## src/rtl/spatz_pkg.sv

```systemverilog
// Shared definitions for the spatz unit dispatcher slice.
// Contents: default unit count, unit index enumeration, dispatch id type.
package spatz_pkg;

    localparam int unsigned N_UNITS           = 3;
    localparam int unsigned DISPATCH_ID_WIDTH = 3;

    typedef enum logic [1:0] {
        UNIT_VFU   = 2'd0,
        UNIT_VLSU  = 2'd1,
        UNIT_VSLDU = 2'd2
    } unit_e;

    typedef logic [DISPATCH_ID_WIDTH-1:0] dispatch_id_t;

endpackage

```

## src/rtl/spatz_dispatch_fifo.sv

```systemverilog
// Synchronous FIFO used for the per-unit request and response queues.
// No fall-through: data_o shows the stored head, so a pushed entry is visible
// one cycle later. Any depth >= 1; pointers wrap at Depth-1.
// Ports:
//   clk_i, rst_ni       clock, synchronous active-low reset
//   flush_i             empty the queue this cycle (wins over a coincident push)
//   push_i / data_i     write side; a push into a full queue is taken only with a pop
//   pop_i / data_o      read side; data_o is the current head
//   full_o / empty_o    occupancy flags
//   usage_o             number of stored entries (0..Depth)
module spatz_dispatch_fifo #(
    parameter int unsigned Depth = 4,
    parameter type         T     = logic
) (
    input  logic                         clk_i,
    input  logic                         rst_ni,
    input  logic                         flush_i,
    input  logic                         push_i,
    input  T                             data_i,
    input  logic                         pop_i,
    output T                             data_o,
    output logic                         full_o,
    output logic                         empty_o,
    output logic [$clog2(Depth+1)-1:0]   usage_o
);

    localparam int unsigned PtrWidth = (Depth > 1) ? $clog2(Depth) : 1;
    localparam int unsigned CntWidth = $clog2(Depth + 1);

    T                    mem_q [Depth];
    logic [PtrWidth-1:0] wr_ptr_q;
    logic [PtrWidth-1:0] rd_ptr_q;
    logic [CntWidth-1:0] cnt_q;
    logic                do_push;
    logic                do_pop;

    // Pointer increment with wrap at Depth-1 (depth need not be a power of two).
    function automatic logic [PtrWidth-1:0] next_ptr(input logic [PtrWidth-1:0] p);
        return (p == PtrWidth'(Depth - 1)) ? '0 : p + PtrWidth'(1);
    endfunction

    assign full_o  = (cnt_q == CntWidth'(Depth));
    assign empty_o = (cnt_q == '0);
    assign usage_o = cnt_q;
    assign data_o  = mem_q[rd_ptr_q];

    assign do_pop  = pop_i && !empty_o;
    assign do_push = push_i && (!full_o || do_pop);

    // Pointer and occupancy state.
    always_ff @(posedge clk_i) begin
        if (!rst_ni || flush_i) begin
            wr_ptr_q <= '0;
            rd_ptr_q <= '0;
            cnt_q    <= '0;
        end else begin
            if (do_push) wr_ptr_q <= next_ptr(wr_ptr_q);
            if (do_pop)  rd_ptr_q <= next_ptr(rd_ptr_q);
            if (do_push && !do_pop) begin
                cnt_q <= cnt_q + CntWidth'(1);
            end else if (!do_push && do_pop) begin
                cnt_q <= cnt_q - CntWidth'(1);
            end
        end
    end

    // Storage; contents need no reset since occupancy gates visibility.
    always_ff @(posedge clk_i) begin
        if (do_push && !flush_i) begin
            mem_q[wr_ptr_q] <= data_i;
        end
    end

endmodule

```

## src/rtl/spatz_unit_dispatcher.sv

```systemverilog
// Buffered, credit-based dispatcher between the spatz controller and NrUnits
// execution units. Each unit has a request queue and a response queue; unit
// completions are single-cycle pulses with no backpressure, so issue is gated by
// a per-unit credit equal to the response queue depth. Responses merge into one
// round-robin stream whose grant is held until handshake.
// Ports:
//   clk_i, rst_ni                          clock, synchronous active-low reset
//   req_valid_i/req_ready_o                incoming request handshake
//   req_unit_i/req_id_i/req_data_i         target unit, id, payload
//   flush_i                                drop queued, not-yet-issued requests
//   unit_req_valid_o/unit_req_ready_i      per-unit issue handshake
//   unit_req_id_o/unit_req_data_o          per-unit issued id and payload
//   unit_rsp_valid_i/unit_rsp_id_i         per-unit completion pulse and id
//   rsp_valid_o/rsp_ready_i                merged completion handshake
//   rsp_id_o/rsp_unit_o                    completion id and originating unit
//   busy_o                                 unit has queued or in-flight work
//   err_o                                  pulse after a request to an out-of-range unit
module spatz_unit_dispatcher
    import spatz_pkg::*;
#(
    parameter  int unsigned NrUnits   = N_UNITS,
    parameter  int unsigned ReqDepth  = 4,
    parameter  int unsigned RspDepth  = 2,
    parameter  int unsigned IdWidth   = DISPATCH_ID_WIDTH,
    parameter  int unsigned DataWidth = 64,
    localparam int unsigned UW        = (NrUnits > 1) ? $clog2(NrUnits) : 1
) (
    input  logic                           clk_i,
    input  logic                           rst_ni,
    input  logic                           req_valid_i,
    output logic                           req_ready_o,
    input  logic [UW-1:0]                  req_unit_i,
    input  logic [IdWidth-1:0]             req_id_i,
    input  logic [DataWidth-1:0]           req_data_i,
    input  logic                           flush_i,
    output logic [NrUnits-1:0]             unit_req_valid_o,
    input  logic [NrUnits-1:0]             unit_req_ready_i,
    output logic [NrUnits*IdWidth-1:0]     unit_req_id_o,
    output logic [NrUnits*DataWidth-1:0]   unit_req_data_o,
    input  logic [NrUnits-1:0]             unit_rsp_valid_i,
    input  logic [NrUnits*IdWidth-1:0]     unit_rsp_id_i,
    output logic                           rsp_valid_o,
    input  logic                           rsp_ready_i,
    output logic [IdWidth-1:0]             rsp_id_o,
    output logic [UW-1:0]                  rsp_unit_o,
    output logic [NrUnits-1:0]             busy_o,
    output logic                           err_o
);

    localparam int unsigned CW  = $clog2(RspDepth + 1);
    localparam int unsigned RQW = $clog2(ReqDepth + 1);
    localparam int unsigned SQW = $clog2(RspDepth + 1);

    typedef struct packed {
        logic [IdWidth-1:0]   id;
        logic [DataWidth-1:0] data;
    } req_t;

    req_t               req_in;
    req_t               reqq_head  [NrUnits];
    logic [RQW-1:0]     reqq_usage [NrUnits];
    logic [IdWidth-1:0] rspq_head  [NrUnits];
    logic [SQW-1:0]     rspq_usage [NrUnits];

    logic [NrUnits-1:0] reqq_full;
    logic [NrUnits-1:0] reqq_empty;
    logic [NrUnits-1:0] reqq_push;
    logic [NrUnits-1:0] issue;
    logic [NrUnits-1:0] rspq_full;
    logic [NrUnits-1:0] rspq_empty;
    logic [NrUnits-1:0] rsp_pop;

    logic               unit_ok;
    logic               sel_full;
    logic               req_fire;
    logic               rsp_fire;
    logic [UW-1:0]      grant;
    logic [UW-1:0]      scan_idx;
    logic               found;

    logic [UW-1:0]      rr_ptr_q;
    logic               lock_q;
    logic [UW-1:0]      lock_idx_q;
    logic               err_q;

    assign req_in = '{id: req_id_i, data: req_data_i};

    // Range check and full flag of the addressed queue; out-of-range units never block.
    always_comb begin
        unit_ok  = (32'(req_unit_i) < NrUnits);
        sel_full = 1'b0;
        for (int unsigned u = 0; u < NrUnits; u++) begin
            if (req_unit_i == UW'(u)) sel_full = reqq_full[u];
        end
    end

    assign req_ready_o = !flush_i && (!unit_ok || !sel_full);
    assign req_fire    = req_valid_i && req_ready_o;

    // Per-unit queues, issue gating and credit accounting.
    for (genvar u = 0; u < NrUnits; u++) begin : g_unit
        logic [CW-1:0] credit_q;

        assign reqq_push[u] = req_fire && (req_unit_i == UW'(u));

        spatz_dispatch_fifo #(
            .Depth (ReqDepth),
            .T     (req_t)
        ) i_reqq (
            .clk_i   (clk_i),
            .rst_ni  (rst_ni),
            .flush_i (flush_i),
            .push_i  (reqq_push[u]),
            .data_i  (req_in),
            .pop_i   (issue[u]),
            .data_o  (reqq_head[u]),
            .full_o  (reqq_full[u]),
            .empty_o (reqq_empty[u]),
            .usage_o (reqq_usage[u])
        );

        assign unit_req_valid_o[u] = !flush_i && !reqq_empty[u] && (credit_q != '0);
        assign issue[u]            = unit_req_valid_o[u] && unit_req_ready_i[u];
        assign unit_req_id_o[u*IdWidth +: IdWidth]       = reqq_head[u].id;
        assign unit_req_data_o[u*DataWidth +: DataWidth] = reqq_head[u].data;

        spatz_dispatch_fifo #(
            .Depth (RspDepth),
            .T     (logic [IdWidth-1:0])
        ) i_rspq (
            .clk_i   (clk_i),
            .rst_ni  (rst_ni),
            .flush_i (1'b0),
            .push_i  (unit_rsp_valid_i[u]),
            .data_i  (unit_rsp_id_i[u*IdWidth +: IdWidth]),
            .pop_i   (rsp_pop[u]),
            .data_o  (rspq_head[u]),
            .full_o  (rspq_full[u]),
            .empty_o (rspq_empty[u]),
            .usage_o (rspq_usage[u])
        );

        assign rsp_pop[u] = rsp_fire && (grant == UW'(u));

        // Credit = response slots not yet claimed by an issued request.
        always_ff @(posedge clk_i) begin
            if (!rst_ni) begin
                credit_q <= CW'(RspDepth);
            end else if (issue[u] && !rsp_pop[u]) begin
                credit_q <= credit_q - CW'(1);
            end else if (!issue[u] && rsp_pop[u]) begin
                credit_q <= credit_q + CW'(1);
            end
        end

        assign busy_o[u] = !reqq_empty[u] || (credit_q != CW'(RspDepth));

        a_rspq_no_overflow : assert property (@(posedge clk_i) disable iff (!rst_ni)
            !(unit_rsp_valid_i[u] && rspq_full[u]));
        a_credit_range : assert property (@(posedge clk_i) disable iff (!rst_ni)
            credit_q <= CW'(RspDepth));
        a_rsp_slots : assert property (@(posedge clk_i) disable iff (!rst_ni)
            (32'(rspq_usage[u]) + 32'(credit_q)) <= RspDepth);
        a_reqq_bound : assert property (@(posedge clk_i) disable iff (!rst_ni)
            32'(reqq_usage[u]) <= ReqDepth);
    end

    // Round-robin grant from rr_ptr; a stalled grant stays locked so outputs hold.
    always_comb begin
        grant    = rr_ptr_q;
        found    = 1'b0;
        scan_idx = '0;
        for (int unsigned i = 0; i < NrUnits; i++) begin
            scan_idx = UW'((32'(rr_ptr_q) + i) % NrUnits);
            if (!found && !rspq_empty[scan_idx]) begin
                found = 1'b1;
                grant = scan_idx;
            end
        end
        if (lock_q) grant = lock_idx_q;
    end

    assign rsp_valid_o = !(&rspq_empty);
    assign rsp_fire    = rsp_valid_o && rsp_ready_i;
    assign rsp_id_o    = rspq_head[grant];
    assign rsp_unit_o  = grant;
    assign err_o       = err_q;

    // Arbitration state and error pulse.
    always_ff @(posedge clk_i) begin
        if (!rst_ni) begin
            rr_ptr_q   <= '0;
            lock_q     <= 1'b0;
            lock_idx_q <= '0;
            err_q      <= 1'b0;
        end else begin
            lock_q     <= rsp_valid_o && !rsp_ready_i;
            lock_idx_q <= grant;
            err_q      <= req_fire && !unit_ok;
            if (rsp_fire) begin
                rr_ptr_q <= (grant == UW'(NrUnits - 1)) ? '0 : grant + UW'(1);
            end
        end
    end

endmodule

```

## config.mk

```make
export PLATFORM = asap7
export DESIGN_NAME = spatz_unit_dispatcher
export DESIGN_NICKNAME = d
export VERILOG_FILES = /design/src/rtl/spatz_pkg.sv /design/src/rtl/spatz_dispatch_fifo.sv /design/src/rtl/spatz_unit_dispatcher.sv
export SDC_FILE = /design/constraint.sdc
export NUM_CORES = 1
export LEC_CHECK = 0
export ABC_AREA = 1
export BUFFER_PORTS_ARGS = -buffer_cell BUFx4_ASAP7_75t_R
export CORE_MARGIN = 1
export CORE_UTILIZATION = 40
export CORNER = TC
export CTS_BUF_LIST = BUFx8_ASAP7_75t_R
export CTS_CLUSTER_SIZE = 12
export DETAILED_ROUTE_END_ITERATION = 10
export RECOVER_POWER = 50
export SLEW_MARGIN = 15
export SYNTH_ARGS = -nofsm -noshare
export SYNTH_HDL_FRONTEND = slang
export SYNTH_HIERARCHICAL = 1
export SYNTH_MINIMUM_KEEP_SIZE = 0
export SYNTH_SLANG_ARGS = --single-unit
```

## constraint.sdc

```tcl
# times in ps, capacitances in fF
create_clock -name clk_i -period 520 [get_ports clk_i]
set_clock_uncertainty 15 [all_clocks]
set_input_delay 0 -clock clk_i [delete_from_list [all_inputs] [get_ports clk_i]]
set_output_delay 0 -clock clk_i [all_outputs]
set_load 2 [all_outputs]
```

==> impl_results.md, run 1 <==
* Status: complete, but fails checks
* Failing checks: max-slew violations
* CTS max path bufs at 3
* Mean post-synth cell area at 0.133 um2
* All-Layer GR Usage at 0.100
* Post-route ant nets at 0
* Dpl hpwl at approximately 8.7 mm
* Cell count of the worst reg-to-reg path at 16
* Diodes inserted at 0
* Height of the chip at ~40 um
* M3 Wirelength at 6.33 mm
* Final setup TNS at 0 ps
* Crit. End Element: flop
* Post-route DRC at 0
* Reg2reg start: g_unit[2].i_reqq/usage_o[1]$_SDFFE_PP0P_
* Final worst path period share at 0.980
* Setup crit start: g_unit[2].i_reqq/usage_o[1]$_SDFFE_PP0P_
* Hold Crit Class: input pin to flop
* Syn Inst Count at 4,328
* Fin util at 0.470
* Number of top-level pins at a little over 300
* Static Leak at 693 nW
* Critical path class: flop to flop
* Clock Sinks at 876
* Most frequent cells in the layout: NAND2x1, DFFHQNx1, AO21x1, OA21x2, BUFx2
* Commonest non-fill, non-tap cell in the layout: NAND2x1
* Final min period at roughly 500 ps
* Synth Cell Area at 575 um2
* Hold Vio Cnt, Final at 0
* Worst-Skew Late Latency at 102 ps
* Clock Pin Slew Worst Setup and Hold Paths at between 10 and 15 ps
* IO buf count at 303
* Max Fclk at 1.96 GHz
* Pwr/cell area at about 7400 nW/um2
* Die ar. at approximately 1600 um2
* Cts bufs inserted at 108
* Share of post-route cells with drive strength above 1 at 0.407
* WHS Endpoint: g_unit[2].credit_q[1]$_SDFFE_PN1P_
* Row count at 140
* Post-route insts no fill at 5,592
* Max-cap violations at 0
* GP Congestion at 0.551
* Final Total Pwr at ~5 mW
* Hold path start: unit_req_ready_i[2]
* DR vias/cell at 7.36
* Die Wd at 39.9 um
* Area Growth Syn to Fin at 17.0%
* Routed len/inst at 2.44 um
* Core ar. at 1430 um2
* H-tree Lvls at 3
* Pre-CTS setup slack at 27.8 ps
* Routed wire length at 13.6 mm
* Largest net degree at the start of global routing at 81
* WL M2 at around 5.9 mm
* CTS tree: done
* Vias in the first global route at 37,400
* Hold depth at 9
* Final net count at 5,245
* Grt total ovfl at 0
* Yosys Warn Count at 38
* RSZ-0062 raised after global routing: no
* Worst relative slew slack at -0.0333
* Critical Path RT at 591 ps
* Root Driver: BUFx8
* Reg2Reg Setup Slack at slightly above 10 ps
* First-pass GRT wire length at 20.6 mm
* Drt pass-1 iters at 4
* Worst-margin pin slew at between 300 and 400 ps
* Via count at 41,200
* Final Max Slew Viols at 23
* Final setup vio count at 0
* Maximum vdd ir drop at 0.00340 V
* CP max FO at 36
* DP Cell Count at 4,840
* Worst Slack Setup Final at 10.2 ps
* Critical R2R Capture: g_unit[0].i_reqq/mem_q[0][39]$_DFFE_PP_
* Initial Utilization at 0.402
* Initial DRC count at about 610
* Startpoint types: flop
* Worst path arrival time at 580 ps
* DR WL M4 at 1.08 mm
flip-flops by register name, summed over array words and instances (netlist names), named ones only:
| name | count |
|---|---|
| err_o | 1 |
| g_unit.i_reqq/mem_q | 804 |
| g_unit.credit_q | 6 |
| g_unit.i_rspq/mem_q | 18 |
| lock_idx_q | 2 |
| g_unit.i_rspq/rd_ptr_q | 3 |
| rr_ptr_q | 2 |
| g_unit.i_rspq/usage_o | 6 |
| g_unit.i_reqq/wr_ptr_q | 6 |
| g_unit.i_rspq/wr_ptr_q | 3 |
| g_unit.i_reqq/usage_o | 9 |
| lock_q | 1 |
| g_unit.i_reqq/rd_ptr_q | 6 |
power breakdown:
group / internal (mW) / total [mW] / switching [mW]
combinational: 0.615 / 1.04 / 0.428
clock: 0.915 / 1.65 / 0.735
sequential: 2.22 / 2.31 / 0.0901
total: 3.75 / 5.00 / 1.25
metal layers:
layer	up-vias	GRT usage	part of all wire
M1	16100	-	-
M2	23000	0.249	0.43
M3	1736	0.195	0.46
M4	327	0.0238	0.079
M5	0	0.0203	0.025
M6	0	0	0
M7	-	0	0
repair_timing:
item | CTS | global route
hold buffers | 547 | 0
pin swaps | 0 | 5
setup endpoints to repair | 1 | 46
endpoints found under the hold margin | 876 | 0
resized for setup | 1 | 10
setup buffers | 0 | 10
worst max-delay path, cell delays in order, from the launching register on:
cell and delay, ps:
DFFHQNx2 74, NAND2x2 28, NOR2x2 15, INVx1 11
OR3x1 16, AND4x1 32, AND2x2 26, BUFx2 21
AND3x1 31, INVx1 13, AOI21x1 28, AND2x4 31
NAND2x2 18, BUFx10 38, NAND2x1 24, OA21x2 24
BUFx2 17
through the flow:
| step | area [um2] | hold WS (ps) |
|---|---|---|
| after floorplan | 575 | -12.2 |
| after global routing | 672 | 5.08 |
| after CTS | 673 | 0.755 |
| after global placement | 606 | 16.8 |
| final | 672 | 15.4 |
| after detailed placement | 606 | 17.0 |
worst max path at each step:
stage	end	depth (start not counted)
6_report	g_unit[0].i_reqq/mem_q[0][39]$_DFFE_PP_	16
5_1_grt	g_unit[2].i_rspq/usage_o[1]$_SDFFE_PP0P_	17
4_1_cts	rsp_id_o[0]	12
3_5_place_dp	g_unit[2].i_reqq/mem_q[1][49]$_DFFE_PP_	13
3_3_place_gp	g_unit[2].i_reqq/mem_q[1][48]$_DFFE_PP_	13
2_1_floorplan	g_unit[0].i_rspq/mem_q[0][0]$_DFFE_PP_	17
cell type report:
class,count,area (um2)
Timing Repair Buffer,1022,87.9
Tie cell,6,0.262
Sequential cell,876,256
Tap cell,351,10.2
Inverter,125,6.15
Clock buffer,138,24.1
Clock inverter,57,2.90
Fill cell,7168,759
Multi-Input combinational cell,3017,285
(Power assumes the default switching activity.)
==> inputs of run 2 (changes only) <==
Settings changed: ABC_AREA 1 to default.
==> impl_results.md, run 2 <==
* Status: complete, no violations
* Pint at 3.77 mW (+0.63%)
* Fill count at 7,687 (+7.2%)
* Power share of the clock group at 0.335 (+0.005)
* Number of top-level pins at 304 (unchanged)
* Placement Cell Area at 631 um2 (+4.2%)
* Post-route DRC at 0 (unchanged)
* Area Growth Syn to Fin at 14.6%
* CP max FO at 46 (+28%)
* Seq pwr share at 0.465 (+0.003)
* Synth Cell Area at 610 um2 (+6.1%)
* Final worst path period share at 0.972 (-0.00876)
* Clock Sinks at 876 (unchanged)
* Die ar. at 1680 um2 (+5.8%)
* Worst-margin pin slew at 316 ps (-14.6 ps)
* Grt total ovfl at 0 (unchanged)
* Most flops, register: g_unit.i_reqq/mem_q
* Sw Share at 0.256 (+0.00534)
* All-Layer GR Usage at 0.105 (+0.00470)
* Combinational Power Share at 0.201 (-0.008)
* IO buf count at 303 (unchanged)
* Drt pass-1 iters at 4 (unchanged)
* Clock Pin Slew Worst Setup and Hold Paths at 15 ps (about the same)
* Final Max Slew Viols at 0 (-100%)
* RSZ-0062 raised after global routing: no
* Largest net degree at the start of global routing at 94 (+16%)
* Postcts setup bufs at 0 (unchanged)
* Slowest-stage cell, CP: DFFHQNx1
* Routed wire length at 15.0 mm (+10%)
* Pwr/cell area at 7250 nW/um2 (-2.5%)
* Dpl hpwl at 9.39 mm (+7.6%)
* Most frequent cells in the layout: AO21x1, DFFHQNx1, AOI21x1, BUFx2, INVx1
* Startpoint types: flop
* Final setup vio count at 0 (unchanged)
* Core ar. at 1520 um2 (+5.9%)
* Crit. End Element: flop
* Diodes inserted at 0 (unchanged)
* Commonest non-fill, non-tap cell in the layout: AO21x1
* Max reg flops at 804 (unchanged)
* Vias in the first global route at 40,100 (+7.1%)
* Initial DRC count at 970 (+58%)
* Mean post-synth cell area at 0.129 um2 (-2.8%)
* First-pass GRT wire length at 22.5 mm (+9.3%)
* Critical Path RT at 599 ps (+8 ps)
* Root Driver: BUFx8
* CTS max path bufs at 3 (unchanged)
* Critical path class: flop to flop
* DR vias/cell at 7.62 (+3.5%)
* Via count at 44,700 (+8.5%)
* H-tree Lvls at 3 (unchanged)
* Syn Inst Count at 4,722 (+9.1%)
* Final Cell Area at 699 um2 (+4.0%)
* Post-route ant nets at 0 (unchanged)
* Hold Vio Cnt, Final at 0 (unchanged)
* Static Leak at 672 nW (-3.0%)
* Final min period at 505 ps (-4.56 ps)
* Final net count at 5,502 (+4.9%)
* Worst path arrival time at 584 ps (+4 ps)
* GP Congestion at 0.548 (-0.56%)
* Max Fclk at 1.98 GHz (+0.90%)
* Maximum vdd ir drop at 0.00236 V (-30%)
* CP peak stage delay at 70 ps (-3 ps)
* Initial Utilization at 0.402 (+0.000563)
* Row count at 144 (+2.9%)
* Share of post-route cells with drive strength above 1 at 0.303 (-0.104)
* Worst relative slew slack at 0.0123 (+0.0456)
* Routed len/inst at 2.56 um (+5.0%)
* Final setup TNS at 0 ps (unchanged)
* Psw at 1.30 mW (+3.5%)
* Die Wd at 41.0 um (+2.8%)
* Crit-path cells: NAND2x1 -> NOR2x1 -> AND2x2 -> AO21x1 -> AOI211x1 -> NAND2x1 -> BUFx2 -> INVx1 -> AND3x1 -> OA211x2 -> BUFx10 -> AOI21x1 -> AO21x1 -> BUFx2
* Max-cap violations at 0 (unchanged)
* Hold Crit Class: input pin to flop
* Worst-Skew Late Latency at 102 ps (about the same)
* Yosys Warn Count at 38 (unchanged)
* CTS tree: done
* Height of the chip at 41.0 um (+2.8%)
* Cts bufs inserted at 109 (+0.93%)
## run 2: final cells by class
class / count / area, um2 / share of cell area
multi-input combinational: 2942 / 296 / 0.423
sequential: 876 / 256 / 0.366
timing repair buffer: 981 / 86.5 / 0.124
clock buffer: 144 / 25.2 / 0.0360
inverter: 488 / 21.9 / 0.0313
tap: 361 / 10.5 / 0.0151
clock inverter: 52 / 2.71 / 0.00388
tie: 15 / 0.656 / 0.000939
## run 2: path summary, 6_finish.rpt
kind	cells after the start	from	endpoint	slack (ps)
setup / recovery	14	g_unit[2].i_reqq/usage_o[0]$_SDFFE_PP0P_	g_unit[1].i_reqq/mem_q[2][25]$_DFFE_PP_	15
hold / removal	8	unit_rsp_id_i[6]	g_unit[2].i_rspq/mem_q[1][0]$_DFFE_PP_	17
setup reg to reg	14	g_unit[2].i_reqq/usage_o[0]$_SDFFE_PP0P_	g_unit[1].i_reqq/mem_q[2][25]$_DFFE_PP_	15
hold reg to reg	2	g_unit[1].i_reqq/rd_ptr_q[0]$_SDFFE_PP0P_	flop	51
## run 2: what timing repair did
action / 4_1_cts / 5_1_grt
endpoints found under the setup margin: 0 / 0
hold buffers: 550 / 0
hold endpoints to repair: 876 / 0
gates resized for setup: 0 / 0
## run 2: through the flow
stage	utilization	hold WS (ps)	power (mW)	setup WS [ps]	instances
4_1_cts	0.461	0.0733	5.10	32.0	5857
3_5_place_dp	0.416	17.4	3.36	57.8	5111
2_1_floorplan	-	-12.9	3.02	85.2	4736
5_1_grt	0.461	5.32	5.22	4.08	5859
6_report	0.461	16.9	5.07	14.8	5859
3_3_place_gp	0.416	17.3	3.36	44.7	5111
## run 2: critical path, delay by kind of cell (launching register included)
| kind | cells | cell delay, ps |
|---|---|---|
| buf+inv | 4 | 89 |
| flops | 1 | 70 |
| compound gates | 5 | 145 |
| simple gates | 5 | 118 |
## run 2: power groups by stage
stage | combinational (mW) | sequential, mW | clock [mW]
2_1_floorplan | 0.613 | 2.41 | 0
3_3_place_gp | 0.943 | 2.42 | 0
3_5_place_dp | 0.946 | 2.42 | 0
4_1_cts | 1.03 | 2.36 | 1.71
5_1_grt | 1.07 | 2.36 | 1.79
6_report | 1.02 | 2.36 | 1.70
## run 2: routing by layer
metal / vias up / track usage / routed length, um
M1: 17400 / - / -
M7: - / 0 / 0
M3: 2015 / 0.210 / 7150
M2: 24900 / 0.259 / 6270
M4: 327 / 0.0212 / 1240
M5: 0 / 0.0199 / 328
M6: 0 / 0 / 0
==> inputs of run 3 (changes only) <==
Settings changed: PLACE_DENSITY from default to 0.57.
==> impl_results.md, run 3 (synthesis results as in run 2) <==
* Max reg flops at 804 (unchanged)
* Critical Path RT at 592 ps (-7 ps)
* Final setup TNS at 0 ps (unchanged)
* Static Leak at 680 nW (+1.1%)
* Pint at 3.74 mW (-0.80%)
* Most flops, register: g_unit.i_reqq/mem_q
* Initial DRC count at 878 (-9.5%)
* Max Fclk at 1.97 GHz (-0.45%)
* WL M2 at 6.35 mm (+1.4%)
* H-tree Lvls at 3 (unchanged)
* IO buf count at 303 (unchanged)
* Number of top-level pins at 304 (unchanged)
* Crit. End Element: flop
* Diodes inserted at 0 (unchanged)
* All-Layer GR Usage at 0.106 (+0.000972)
* Maximum vdd ir drop at 0.00238 V (+0.59%)
* Grt total ovfl at 0 (unchanged)
* Worst-margin pin slew at 297 ps (-19.5 ps)
* Largest net degree at the start of global routing at 78 (-17%)
* Hold Vio Cnt, Final at 0 (unchanged)
* Share of post-route cells with drive strength above 1 at 0.306 (+0.00262)
* Status: complete, no violations
* Sw Share at 0.258 (+0.00177)
* Clock Sinks at 876 (unchanged)
* Max-cap violations at 0 (unchanged)
* Worst relative slew slack at 0.0731 (+0.0608)
* Startpoint types: flop
* Worst-Skew Late Latency at 102 ps (about the same)
* Pwr/cell area at 7190 nW/um2 (-0.85%)
* Routed wire length at 15.2 mm (+1.3%)
* Cts bufs inserted at 110 (+0.92%)
* Root Driver: BUFx8
* CP max FO at 30 (-35%)
* Vias in the first global route at 39,900 (-0.37%)
* Final net count at 5,517 (+0.27%)
* Slowest-stage cell, CP: DFFHQNx1
* DP Cell Count at 5,133 (+0.43%)
* Drt pass-1 iters at 4 (unchanged)
* Final worst path period share at 0.976 (+0.00438)
* Final Max Slew Viols at 0 (unchanged)
* CP peak stage delay at 66 ps (-4 ps)
* Final min period at 507 ps (+2.28 ps)
* Combinational Power Share at 0.200 (about the same)
* Final setup vio count at 0 (unchanged)
* GP Congestion at 0.547 (-0.15%)
* Final Cell Area at 701 um2 (+0.29%)
* Initial Utilization at 0.402 (unchanged)
* Worst path arrival time at 580 ps (-4 ps)
* Most frequent cells in the layout: AO21x1, DFFHQNx1, AOI21x1, BUFx2, INVx1
* Commonest non-fill, non-tap cell in the layout: AO21x1
* Post-route ant nets at 0 (unchanged)
* Height of the chip at 41.0 um (unchanged)
* Die Wd at 41.0 um (unchanged)
* Clock Pin Slew Worst Setup and Hold Paths at 15 ps (about the same)
* CTS tree: done
* Seq pwr share at 0.467 (+0.002)
* Via count at 45,100 (+1.0%)
* Post-route DRC at 0 (unchanged)
* First-pass GRT wire length at 22.7 mm (+0.89%)
* DR vias/cell at 7.68 (+0.75%)
* Psw at 1.30 mW (+0.13%)
* M3 Wirelength at 7.36 mm (+3.0%)
* Power share of the clock group at 0.333 (-0.002)
* Dpl hpwl at 9.50 mm (+1.2%)
* Multi-input gate area at 296 um2 (about the same)
* CTS max path bufs at 3 (unchanged)
* Post-route insts no fill at 5,874 (+0.26%)
* Row count at 144 (unchanged)
* Crit-path cells: NAND2x1 -> NOR2x1 -> AND2x2 -> AO21x1 -> AOI211x1 -> NAND2x1 -> BUFx2 -> INVx1 -> AND3x1 -> BUFx2 -> BUFx3 -> OA211x2 -> AND2x2 -> BUFx5 -> AO21x1 -> BUFx2
* Placement Cell Area at 633 um2 (+0.26%)
* Crit-path most repeated cell: BUFx2
* DR WL M4 at 1.15 mm (-7.4%)
* Routed len/inst at 2.58 um (+1.0%)
* Seq. cell area at 256 um2 (about the same)
* Die ar. at 1680 um2 (unchanged)
* Core ar. at 1520 um2 (unchanged)
* Critical path class: flop to flop
* Area Growth Syn to Fin at 14.9%
* Fill count at 7,753 (+0.86%)
* Hold WS at 14.3 ps (-2.58 ps)
* Hold Crit Class: input pin to flop
## run 3: final cells by class
type	instances	area share
timing repair buffer	995	0.126
inverter	488	0.0313
clock buffer	140	0.0349
tap	361	0.0150
multi-input combinational	2942	0.422
clock inverter	57	0.00458
tie	15	0.000936
sequential	876	0.365
## run 3: final timing paths
kind | startpoint | endpoint | slack, ps | cells after the start
setup / recovery | g_unit[2].i_reqq/usage_o[0]$_SDFFE_PP0P_ | g_unit[1].i_reqq/mem_q[1][19]$_DFFE_PP_ | 13 | 16
hold / removal | rst_ni | lock_idx_q[0]$_SDFF_PN0_ | 14 | 6
setup reg to reg | g_unit[2].i_reqq/usage_o[0]$_SDFFE_PP0P_ | g_unit[1].i_reqq/mem_q[1][19]$_DFFE_PP_ | 13 | 16
hold reg to reg | g_unit[1].i_reqq/rd_ptr_q[0]$_SDFFE_PP0P_ | flop | 46 | 2
## run 3: what timing repair did
action                     CTS  global route
hold endpoints to repair   876             0
setup buffers                0             6
hold buffers               537             0
setup endpoints to repair    0            82
gates resized for setup      0            12
## run 3: power groups by stage
stage                     clock network [mW]  logic (mW)  registers [mW]
final                                   1.68        1.01            2.36
after global routing                    1.77        1.06            2.36
after CTS                               1.70        1.02            2.36
after detailed placement                   0       0.944            2.42
after global placement                     0       0.942            2.42
after floorplan                            0       0.613            2.41
## run 3: worst max-delay path: cells and delay by family, from the launching register on
family,cells,cell delay (ps)
buffers and inverters,6,128
AND/OR/NAND/NOR,6,142
flip-flops,1,66
AO/OA/AOI/OAI,4,117
## run 3: layer usage
metal,share of wire,GRT usage,up-vias
M1,-,-,17400
M2,0.42,0.258,25300
M3,0.48,0.215,2035
M4,0.075,0.0212,337
M5,0.021,0.0194,0
M6,0,0,0
M7,0,0,-
## run 3: metrics by stage
step	power (mW)	util	setup WS (ps)
after floorplan	3.02	-	85.2
after global placement	3.36	0.417	53.5
after detailed placement	3.36	0.417	54.7
after CTS	5.08	0.462	6.29
after global routing	5.20	0.462	-3.63
final	5.04	0.462	12.5
